**src/rtl/tipi_nib_pkg.sv**
```systemverilog
// tipi_nib_pkg: shared target encodings, FSM states and byte geometry for the TIPI nibble receiver
package tipi_nib_pkg;
  localparam logic TGT_RD = 1'b0;
  localparam logic TGT_RC = 1'b1;
  localparam logic [1:0] NIBBLES_PER_BYTE = 2'd2;
  typedef enum logic [1:0] {IDLE, SHIFT, LATCH} state_e;
  function automatic logic [1:0] tgt_sel(input logic tgt);
    return (tgt == TGT_RC) ? 2'b10 : 2'b01;
  endfunction
endpackage

```
**src/rtl/tipi_sync_edge.sv**
```systemverilog
// tipi_sync_edge: multi-flop synchroniser with a registered single-cycle rising-edge pulse
module tipi_sync_edge #(
  parameter int SYNC_STAGES = 2
) (
  input  logic clk,
  input  logic rst,
  input  logic i_d,
  output logic o_rise
);
  logic [SYNC_STAGES-1:0] r_sync;
  // shift the async level in and flag the 0->1 transition one stage ahead of the chain end
  always_ff @(posedge clk or posedge rst) begin
    if (rst) begin
      r_sync <= '0;
      o_rise <= 1'b0;
    end else begin
      r_sync <= {r_sync[SYNC_STAGES-2:0], i_d};
      o_rise <= r_sync[SYNC_STAGES-2] & ~r_sync[SYNC_STAGES-1];
    end
  end
endmodule

```
**src/rtl/tipi_nib_rx_ctrl.sv**
```systemverilog
// tipi_nib_rx_ctrl: turns Pi nibble/latch strobes into single-cycle shift-register select and latch pulses
module tipi_nib_rx_ctrl
  import tipi_nib_pkg::*;
#(
  parameter int SYNC_STAGES = 2
) (
  input  logic       clk,
  input  logic       reset,
  input  logic       pi_clk,
  input  logic       pi_le,
  input  logic [1:0] pi_rs,
  input  logic [3:0] pi_din,
  input  logic       err_clr,
  output logic [3:0] sr_din,
  output logic [1:0] sr_sel,
  output logic       sr_le,
  output logic       byte_done,
  output logic       err_short,
  output logic       err_over,
  output logic       err_rs
);
  logic                        w_clk_rise, w_le_rise;
  logic [SYNC_STAGES-1:0][1:0] r_rs_sync;
  logic [SYNC_STAGES-1:0][3:0] r_din_sync;
  state_e                      r_state;
  logic [1:0]                  r_cnt;
  logic                        r_tgt, r_pend_clk, r_pend_le;
  logic [1:0]                  w_rs, w_cnt_nib;
  logic [3:0]                  w_din;
  logic                        w_rs_ok, w_clk_ev, w_le_ev, w_do_clk, w_do_le;

  tipi_sync_edge #(.SYNC_STAGES(SYNC_STAGES)) u_clk_edge (
    .clk(clk), .rst(reset), .i_d(pi_clk), .o_rise(w_clk_rise)
  );
  tipi_sync_edge #(.SYNC_STAGES(SYNC_STAGES)) u_le_edge (
    .clk(clk), .rst(reset), .i_d(pi_le), .o_rise(w_le_rise)
  );

  assign w_rs      = r_rs_sync[SYNC_STAGES-1];
  assign w_din     = r_din_sync[SYNC_STAGES-1];
  assign w_rs_ok   = ~w_rs[1];
  assign w_clk_ev  = w_clk_rise | r_pend_clk;
  assign w_le_ev   = w_le_rise | r_pend_le;
  assign w_do_clk  = (r_state == IDLE) & w_clk_ev;
  assign w_do_le   = w_le_ev & (((r_state == IDLE) & ~w_clk_ev) | (r_state == SHIFT));
  assign w_cnt_nib = (r_cnt == 2'd1 && w_rs[0] != r_tgt) ? 2'd1 :
                     (r_cnt == NIBBLES_PER_BYTE) ? r_cnt : r_cnt + 2'd1;

  // plain level synchronisers for the select and data buses
  always_ff @(posedge clk or posedge reset) begin
    if (reset) begin
      r_rs_sync  <= '0;
      r_din_sync <= '0;
    end else begin
      r_rs_sync  <= {r_rs_sync[SYNC_STAGES-2:0], pi_rs};
      r_din_sync <= {r_din_sync[SYNC_STAGES-2:0], pi_din};
    end
  end

  // sequencer: nibbles win over latches in IDLE, a latch may follow a shift directly, the rest waits in pending flags
  always_ff @(posedge clk or posedge reset) begin
    if (reset) begin
      r_state    <= IDLE;
      r_cnt      <= '0;
      r_tgt      <= TGT_RD;
      r_pend_clk <= 1'b0;
      r_pend_le  <= 1'b0;
      sr_din     <= '0;
      sr_sel     <= '0;
      sr_le      <= 1'b0;
      byte_done  <= 1'b0;
      err_short  <= 1'b0;
      err_over   <= 1'b0;
      err_rs     <= 1'b0;
    end else begin
      r_state    <= IDLE;
      sr_sel     <= '0;
      sr_le      <= 1'b0;
      byte_done  <= 1'b0;
      r_pend_clk <= w_clk_ev & ~w_do_clk;
      r_pend_le  <= w_le_ev & ~w_do_le;
      if (err_clr) begin
        err_short <= 1'b0;
        err_over  <= 1'b0;
        err_rs    <= 1'b0;
      end
      if (w_do_clk) begin
        if (!w_rs_ok) begin
          err_rs <= 1'b1;
        end else begin
          r_state <= SHIFT;
          sr_din  <= w_din;
          sr_sel  <= tgt_sel(w_rs[0]);
          r_tgt   <= w_rs[0];
          r_cnt   <= w_cnt_nib;
          if (r_cnt == NIBBLES_PER_BYTE) err_over <= 1'b1;
        end
      end
      if (w_do_le) begin
        if (!w_rs_ok) begin
          err_rs <= 1'b1;
        end else if (r_cnt == NIBBLES_PER_BYTE && w_rs[0] == r_tgt) begin
          r_state   <= LATCH;
          sr_sel    <= tgt_sel(r_tgt);
          sr_le     <= 1'b1;
          byte_done <= 1'b1;
          r_cnt     <= '0;
        end else begin
          r_cnt <= '0;
          if (r_cnt != NIBBLES_PER_BYTE) err_short <= 1'b1;
        end
      end
    end
  end
endmodule

```
**config.mk**
```make
export PLATFORM = ihp-sg13g2
export DESIGN_NAME = tipi_nib_rx_ctrl
export DESIGN_NICKNAME = d
export VERILOG_FILES = /design/src/rtl/tipi_nib_pkg.sv /design/src/rtl/tipi_sync_edge.sv /design/src/rtl/tipi_nib_rx_ctrl.sv
export SDC_FILE = /design/constraint.sdc
export NUM_CORES = 1
export LEC_CHECK = 0
export ABC_AREA = 1
export BUFFER_PORTS_ARGS = -buffer_cell sg13g2_buf_2
export CAP_MARGIN = 30
export CORE_ASPECT_RATIO = 0.9
export CORE_MARGIN = 22
export CORE_UTILIZATION = 40
export CTS_CLUSTER_DIAMETER = 200
export DETAILED_ROUTE_END_ITERATION = 7
export GPL_TIMING_DRIVEN = 1
export HOLD_SLACK_MARGIN = 0.15
export PLACE_DENSITY_LB_ADDON = 0.05
export SETUP_SLACK_MARGIN = 0.3
export SLEW_MARGIN = 25
export SYNTH_ARGS = -nofsm -noshare
export SYNTH_HDL_FRONTEND = slang
export SYNTH_SLANG_ARGS = --single-unit
```
**constraint.sdc**
```tcl
create_clock -name clk -period 1.3 [get_ports clk]
set_clock_uncertainty 0.15 [all_clocks]
set_input_delay 0.065 -clock clk [delete_from_list [all_inputs] [get_ports clk]]
set_output_delay 0.065 -clock clk [all_outputs]
set_load 0.01 [all_outputs]
```
==> metrics.yaml, run 1 <==
seqCellArea_sq_um: 1670
grt_pass1_vias: 862
grt_max_degree: 9
critPathKind: "flop to flop"
highest-signal-layer: "Metal4"
antenna_cells: 0
antenna_found_initial: 0
wl_metal4_microns: 10
cts-root-buf: "buf_4"
htreeDepth: 3
crit_start: "r_pend_clk"
ant_nets: 0
cp_slowest_stage_delay_ns: 0.18
switchingPower_mw: 0.495
hold-worst-slack_ns: 0.145
fin_crit_sh: 0.810
nNetsFinal: 174
synth_area_sq_um: 2190
period_minus_slack_ns: 1.05
reg2reg_from: "r_pend_clk"
slowest_stage: "dfrbpq_1"
dpl-instance-area_sq_um: 2410
vias: 839
path_clk_slew_ns: 0.04
viasPerCell: 5.02
reg2reg_slack_ns: 0.25
wirelength_mm: 3.50
max_freq_mhz: 949
die_w_microns: 122
wl_metal2_mm: 1.94
clock-sinks: 34
worstPathCellList: "nor2_2, buf_1, nor4_2, buf_2, nand3_1, nand2_1, nand2_1, nand2_1"
p_leak_nw: 162
worst_pin_slew_ns: 0.228
critPathLaunchType: "flop"
io_pins: 22
pwr-share-clk: 0.197
cts_tree: "done"
end_kind: "flop"
grt_first_pass_wirelength_mm: 5.46
stdcell_area_sq_um: 3120
core-area_sq_um: 5290
dieArea_sq_um: 13900
yosysSeqAreaShare: 0.762
clk_latency_ns: 0.22
gp_congestion: 0.507
drt_iter0_markers: 27
drtPass1Iterations: 4
hold_violations: 0
max_cap_viol_count: 0
syn_avg_cell_area_sq_um: 24.3
drc_errors: 0
critical_path.max_fanout: 7
multiInputGateArea_sq_um: 457
grt.overflow.total: 0
cp.arrival_ns: 1.00
min_from: "err_short"
power.internal_mw: 2.11
synthCells: 90
rsz0062_at_grt: "yes"
min_path_type: "flop to flop"
fillers: 264
start_util: 0.413
drv_slew: 0
p_total_mw: 2.60
yosysWarningCount: 1
pwr-share-seq: 0.647
setup_viol_count_final: 0
synth_fp_nets: 101
dp_slack_ns: 0.265
outcome: "completed"
peakVddDrop_v: 0.00820
setup_tns_ns: 0
grt.total_usage: 0.0393
setup_ws_ns: 0.247
drv_fanout: 0
switching_share: 0.190
synth_cell_types: 20
cp.required_ns: 1.25
p_comb_frac: 0.156
routedWlPerCell_microns: 21.0
port-buffer-count: 21
placementRows: 18
n_tap_cell: 0
max_slew_margin: 0.909
die_h_microns: 114
pwr_density_cell_nw_per_um2: 835
wl_metal3_mm: 1.55
dp_hpwl_mm: 2.20
numCtsBuffers: 9
drive_above_1_share: 0.263
clockBufferDepth: 2
cp_common_cell: "nand2_1"
syn_to_final_growth_pct: 42.7
synth_seq_cells: 34
==> cell usage in the layout (no fill, tap or decap) <==
master	netlist	layout
nand4_1	1	1
dfrbpq_1	34	33
buf_4	1	9
nand3_1	2	2
nand2_1	13	12
nor2b_1	3	3
dlygate4sd3_1	0	30
nand2_2	0	1
nor2_2	3	3
xnor2_1	1	1
inv_2	1	3
a21oi_1	1	1
nor2_1	5	5
nor3_2	1	1
nand2b_1	1	1
nor3_1	1	1
dfrbpq_2	0	1
nor4_2	1	1
buf_1	1	9
inv_1	7	11
buf_2	0	25
mux2_1	4	4
and2_1	1	1
o21ai_1	8	8
==> power groups by stage <==
stage / clock network, mW / registers [mW] / logic, mW
after detailed placement: 0 / 1.70 / 0.310
after floorplan: 0 / 1.70 / 0.180
after global placement: 0 / 1.70 / 0.306
final: 0.513 / 1.69 / 0.405
after CTS: 0.535 / 1.69 / 0.396
after global routing: 0.575 / 1.70 / 0.437
==> what timing repair did <==
item / CTS / global route
endpoints found under the hold margin: 31 / 0
setup endpoints to repair: 8 / 10
gates resized for setup: 3 / 3
setup buffers: 5 / 1
hold buffers: 30 / 0
pin swaps: 3 / 4
==> sequential cells by signal, summed over array words and instances (netlist names), 2 cells and up <==
| name | count |
|---|---|
| w_din | 4 |
| u_clk_edge.r_sync | 2 |
| r_rs_sync | 2 |
| w_rs | 2 |
| r_din_sync | 4 |
| u_le_edge.r_sync | 2 |
| r_cnt | 2 |
| sr_sel | 2 |
| sr_din | 4 |
==> layer usage <==
layer / vias to the layer above / track usage
Metal3: 4 / 0.0651
Metal5: - / 0
Metal2: 367 / 0.0959
Metal1: 468 / -
Metal4: 0 / 0
==> layout make-up <==
cell class                 instances  area share
multi-input combinational         46       0.147
inverter                           8      0.0157
clock inverter                     6      0.0105
sequential                        34       0.535
timing repair buffer              64       0.251
clock buffer                       9      0.0419
==> cells by family after synthesis <==
| family | after synthesis | synth area share |
|---|---|---|
| AO/OA/AOI/OAI | 9 | 0.0373 |
| multiplexers | 4 | 0.0332 |
| flip-flops | 34 | 0.762 |
| buffers and inverters | 10 | 0.0307 |
| XOR/XNOR | 1 | 0.00664 |
| AND/OR/NAND/NOR | 32 | 0.130 |
==> critical path, delay by kind of cell (launching register included) <==
kind          cells  cell delay, ns
flops             1            0.18
simple gates      6            0.37
buf+inv           2            0.23
==> worst paths after layout <==
| kind | cells after the start | to |
|---|---|---|
| max in group asynchronous | 4 | err_over |
| min | 2 | err_short |
| min reg2reg | 2 | err_short |
| max reg2reg | 8 | r_cnt[1] |
| min in group asynchronous | 3 | r_rs_sync[1] |
| max | 8 | r_cnt[1] |
==> metrics by stage <==
step / instances / util
finish: 167 / 0.590
global route: 167 / 0.590
CTS: 166 / 0.587
detailed placement: 116 / 0.455
global placement: 116 / 0.455
floorplan: 90 / -
==> cell usage after synthesis <==
| library cell | n | area, sq um |
|---|---|---|
| nor3_1 | 1 | 9.07 |
| inv_2 | 1 | 7.26 |
| and2_1 | 1 | 9.07 |
| a21oi_1 | 1 | 9.07 |
| nor2_1 | 5 | 36.3 |
| inv_1 | 7 | 38.1 |
| buf_4 | 1 | 14.5 |
| nor4_2 | 1 | 21.8 |
| nand3_1 | 2 | 18.1 |
| nand2_1 | 13 | 94.3 |
| nor2_2 | 3 | 32.7 |
| mux2_1 | 4 | 72.6 |
| o21ai_1 | 8 | 72.6 |
| nor3_2 | 1 | 16.3 |
| nand4_1 | 1 | 10.9 |
| dfrbpq_1 | 34 | 1670 |
| buf_1 | 1 | 7.26 |
| nor2b_1 | 3 | 27.2 |
| nand2b_1 | 1 | 9.07 |
| xnor2_1 | 1 | 14.5 |
Power figures use the tool's default switching activity.
==> run 2: changes to the inputs <==
- clock period: 1.3 -> 1 ns (I/O delays scaled with it)
==> metrics.yaml, run 2 (synthesis results as in run 1) <==
outcome: "finished with violations"
violations: "negative setup slack"
critPathLaunchType: "flop"
vias: 781  # -6.9%
critPathKind: "flop to flop"
htreeDepth: 3  # unchanged
cp.required_ns: 0.95  # -0.30 ns
io_pins: 22  # unchanged
p_total_mw: 3.43  # +32%
pwr_density_cell_nw_per_um2: 1150  # +37%
peakVddDrop_v: 0.00815  # -0.54%
wl_metal3_mm: 1.34  # -14%
port-buffer-count: 21  # unchanged
mostFrequentLayoutCell: "dfrbpq_1"
drv_slew: 0  # unchanged
syn_to_final_growth_pct: 37.0
grt_first_pass_wirelength_mm: 5.40  # -1.2%
routedWlPerCell_microns: 21.2  # +0.95%
slowest_stage: "dfrbpq_2"
wl_metal4_microns: 55  # +450%
layout_common_cells: "31 x dfrbpq_1, 23 x buf_2, 18 x buf_1, 11 x inv_1, 10 x buf_4"
cp_top_family: "simple AND/OR/NAND/NOR gates"
wl_metal2_mm: 1.99  # +2.6%
drv_fanout: 0  # unchanged
period_minus_slack_ns: 1.04  # -0.0178 ns
drtPass1Iterations: 4  # unchanged
cts_tree: "done"
fillers: 290  # +9.8%
placementRows: 18  # unchanged
antenna_cells: 0  # unchanged
fin_crit_sh: 1.04  # +0.225
dp_hpwl_mm: 2.17  # -1.2%
ant_nets: 0  # unchanged
min_path_type: "flop to flop"
worst_pin_slew_ns: 0.214  # -0.0140 ns
rsz0062_at_grt: "yes"
drt_iter0_markers: 14  # -48%
highest-signal-layer: "Metal4"
cp_num_cells: 6  # -2
rr_worst_depth: 6  # -2
cp_common_cell: "nand2_2"
cp_slowest_stage_delay_ns: 0.20  # +0.02 ns
reg2reg_from: "r_state[0]"
drive_above_1_share: 0.344  # +0.0803
n_tap_cell: 0  # unchanged
hold_violations: 0  # unchanged
viasPerCell: 4.88  # -2.8%
dieArea_sq_um: 13900  # unchanged
setup_ws_ns: -0.0356  # -0.282 ns
max_slew_margin: 0.915  # +0.00558
crit_start: "r_state[0]"
nNetsFinal: 167  # -4.0%
gp_congestion: 0.485  # -4.3%
die_h_microns: 114  # unchanged
postCtsHoldBufs: 10  # -67%
max_cap_viol_count: 0  # unchanged
critical_path.max_fanout: 5  # -2
cp.arrival_ns: 0.99  # about the same
min_from: "r_rs_sync[0]"
end_kind: "flop"
critPathBufInv: 1  # -1
clk_latency_ns: 0.22  # about the same
max_freq_mhz: 966  # +1.7%
setup_viol_count_final: 9  # +9
setup_tns_ns: -0.207  # -0.207 ns
die_w_microns: 122  # unchanged
antenna_found_initial: 0  # unchanged
clock-sinks: 34  # unchanged
reg2reg_slack_ns: -0.04  # -0.28 ns
start_util: 0.413  # unchanged
wirelength_mm: 3.39  # -3.3%
path_clk_slew_ns: 0.04  # about the same
cts-root-buf: "buf_4"
grt.total_usage: 0.0392  # -0.0000759
p_leak_nw: 163  # +0.68%
grt_max_degree: 9  # unchanged
clockBufferDepth: 2  # unchanged
grt_pass1_vias: 895  # +3.8%
grt.overflow.total: 0  # unchanged
numCtsBuffers: 9  # unchanged
worstPathCellList: "nor4_2, buf_2, nand3_1, nand2_2, nand2_2, nand2_1"
drc_errors: 0  # unchanged
min_path_cells: 0  # -2
core-area_sq_um: 5290  # unchanged
run 2: cell count changes in the layout (fill, tap and decap cells not counted), sizes merged:
cell         before  now
buf              43   56
dlygate4sd2       0    1
dlygate4sd3      30    9
run 2: worst reg2reg max path, stage by stage (launching register included):
cell	delay, ns
dfrbpq_2	0.20
nor4_2	0.20
buf_2	0.15
nand3_1	0.09
nand2_2	0.05
nand2_2	0.04
nand2_1	0.03
run 2: final timing paths:
kind,to
worst max register to register,r_cnt[1]
min in group asynchronous,byte_done
worst min-delay path,w_rs[0]
worst max-delay path,r_cnt[1]
max in group asynchronous,sr_din[3]
worst min register to register,w_rs[0]
run 2: area by class of cell:
type,instances,area [sq um],share of cell area
clock buffer,9,131,0.0436
clock inverter,6,32.7,0.0109
inverter,8,49.0,0.0164
multi-input combinational,46,479,0.160
sequential,34,1670,0.558
timing repair buffer,57,633,0.211
run 2: repair_timing:
item	in CTS	in global routing
hold endpoints to repair	40	31
resized for setup	12	9
gates cloned	0	0
endpoints found under the setup margin	24	44
setup buffers	12	2
pin swaps	6	2
run 2: power breakdown:
part,internal [mW],switching (mW)
logic,0.318,0.256
clock network,0.347,0.319
registers,2.11,0.0817
total,2.78,0.656
run 2: through the flow:
stage | util | hold slack [ns] | cell area (sq um) | setup slack, ns | cells
after global placement | 0.463 | -0.00908 | 2450 | -0.0459 | 121
after floorplan | - | -0.0678 | 2190 | 0.0345 | 90
after CTS | 0.557 | 0.0473 | 2950 | -0.0366 | 158
after global routing | 0.566 | 0.0553 | 3000 | -0.0992 | 160
final | 0.566 | 0.0458 | 3000 | -0.0356 | 160
after detailed placement | 0.463 | -0.00885 | 2450 | -0.0496 | 121
run 2: metal layers:
layer / vias to the layer above / GRT usage
Metal2: 323 / 0.108
Metal1: 450 / -
Metal4: 0 / 0
Metal5: - / 0
Metal3: 8 / 0.0556
==> run 3: changes to the inputs <==
- RECOVER_POWER: unset -> 25
==> metrics.yaml, run 3 (synthesis results as in run 1) <==
outcome: "finished with violations"
violations: "negative setup slack"
max_cap_viol_count: 0  # unchanged
antenna_found_initial: 0  # unchanged
p_leak_nw: 163  # about the same
placementRows: 18  # unchanged
slowest_stage: "dfrbpq_2"
layout_common_cells: "31 x dfrbpq_1, 23 x buf_2, 18 x buf_1, 12 x inv_1, 10 x buf_4"
drc_errors: 0  # unchanged
utilization: 0.566  # about the same
routedWlPerCell_microns: 21.2  # about the same
dp_hpwl_mm: 2.17  # unchanged
fin_crit_sh: 1.04  # unchanged
numCtsBuffers: 9  # unchanged
setup_tns_ns: -0.207  # unchanged
io_pins: 22  # unchanged
path_clk_slew_ns: 0.04  # about the same
wirelength_mm: 3.39  # about the same
cts-root-buf: "buf_4"
syn_to_final_growth_pct: 36.9  # about the same
max_freq_mhz: 966  # unchanged
min_path_cells: 0  # unchanged
clockBufferDepth: 2  # unchanged
clock-sinks: 34  # unchanged
postCtsHoldBufs: 10  # unchanged
drive_above_1_share: 0.338  # -0.00625
drtPass1Iterations: 4  # unchanged
mostFrequentLayoutCell: "dfrbpq_1"
cp_slowest_stage_delay_ns: 0.20  # about the same
die_w_microns: 122  # unchanged
setup_viol_count_final: 9  # unchanged
worstPathCellList: "nor4_2, buf_2, nand3_1, nand2_2, nand2_2, nand2_1"
drv_fanout: 0  # unchanged
critPathKind: "flop to flop"
port-buffer-count: 21  # unchanged
viasPerCell: 4.88  # unchanged
cts_tree: "done"
peakVddDrop_v: 0.00816  # about the same
multiInputGateArea_sq_um: 479  # unchanged
grt_first_pass_wirelength_mm: 5.40  # unchanged
grt.total_usage: 0.0392  # unchanged
dieArea_sq_um: 13900  # unchanged
fillers: 291  # +0.34%
pwr_density_cell_nw_per_um2: 1150  # about the same
nNetsFinal: 167  # unchanged
setup_ws_ns: -0.0356  # unchanged
min_path_type: "flop to flop"
clk_latency_ns: 0.22  # about the same
grt.overflow.total: 0  # unchanged
cp.arrival_ns: 0.99  # about the same
grt_pass1_vias: 895  # unchanged
vias: 781  # unchanged
critical_path.max_fanout: 5  # unchanged
antenna_cells: 0  # unchanged
stdcell_count: 160  # unchanged
period_minus_slack_ns: 1.04  # unchanged
hold_violations: 0  # unchanged
critPathLaunchType: "flop"
gp_congestion: 0.485  # unchanged
seqCellArea_sq_um: 1670  # unchanged
rsz0062_at_grt: "yes"
cp.required_ns: 0.95  # about the same
place_inst: 121  # unchanged
die_h_microns: 114  # unchanged
drv_slew: 0  # unchanged
rr_worst_depth: 6  # unchanged
ant_nets: 0  # unchanged
n_tap_cell: 0  # unchanged
start_util: 0.413  # unchanged
max_slew_margin: 0.915  # about the same
grt_max_degree: 9  # unchanged
core-area_sq_um: 5290  # unchanged
worst_pin_slew_ns: 0.214  # +0.00000763 ns
cp_common_cell: "nand2_2"
end_kind: "flop"
drt_iter0_markers: 14  # unchanged
htreeDepth: 3  # unchanged
-- run 3: final timing paths --
kind	from	to	slack (ns)
setup / recovery	r_state[0]	r_cnt[1]	-0.04
hold / removal	r_rs_sync[0]	w_rs[0]	0.05
setup reg to reg	r_state[0]	r_cnt[1]	-0.04
hold reg to reg	r_rs_sync[0]	w_rs[0]	0.05
max in group asynchronous	reset	sr_din[3]	0.34
min in group asynchronous	reset	byte_done	0.12
-- run 3: layout make-up --
cell class                 instances  share of cell area
clock inverter                     6              0.0109
clock buffer                       9              0.0436
timing repair buffer              57               0.212
sequential                        34               0.558
multi-input combinational         46               0.160
inverter                           8              0.0158
-- run 3: stage by stage --
step	setup slack [ns]	total power [mW]	hold slack, ns	instance area, sq um
final	-0.0356	3.43	0.0459	2990
after global routing	-0.0992	3.59	0.0553	2990
after CTS	-0.0366	3.40	0.0473	2950
after detailed placement	-0.0496	2.62	-0.00885	2450
after global placement	-0.0459	2.62	-0.00908	2450
after floorplan	0.0345	2.45	-0.0678	2190
-- run 3: worst max-delay path, delay by kind of cell (launching register included) --
family / cells / cell delay (ns)
buf+inv: 1 / 0.15
flops: 1 / 0.20
simple gates: 5 / 0.41
-- run 3: what timing repair did --
action,4_1_cts,5_1_grt
setup buffers,12,2
gates resized for setup,12,9
hold endpoints to repair,40,31
setup endpoints to repair,24,44
pin swaps,6,2
-- run 3: routing by layer --
| layer | vias up | GRT usage | wire length [microns] | part of all wire |
|---|---|---|---|---|
| Metal4 | 0 | 0 | 55 | 0.016 |
| Metal1 | 450 | - | - | - |
| Metal3 | 8 | 0.0556 | 1340 | 0.40 |
| Metal5 | - | 0 | 0 | 0 |
| Metal2 | 323 | 0.108 | 1990 | 0.59 |
-- run 3: power by group --
group	total, mW	internal (mW)	switching (mW)
logic	0.574	0.318	0.255
registers	2.19	2.11	0.0818
clock network	0.666	0.347	0.319
total	3.43	2.78	0.656
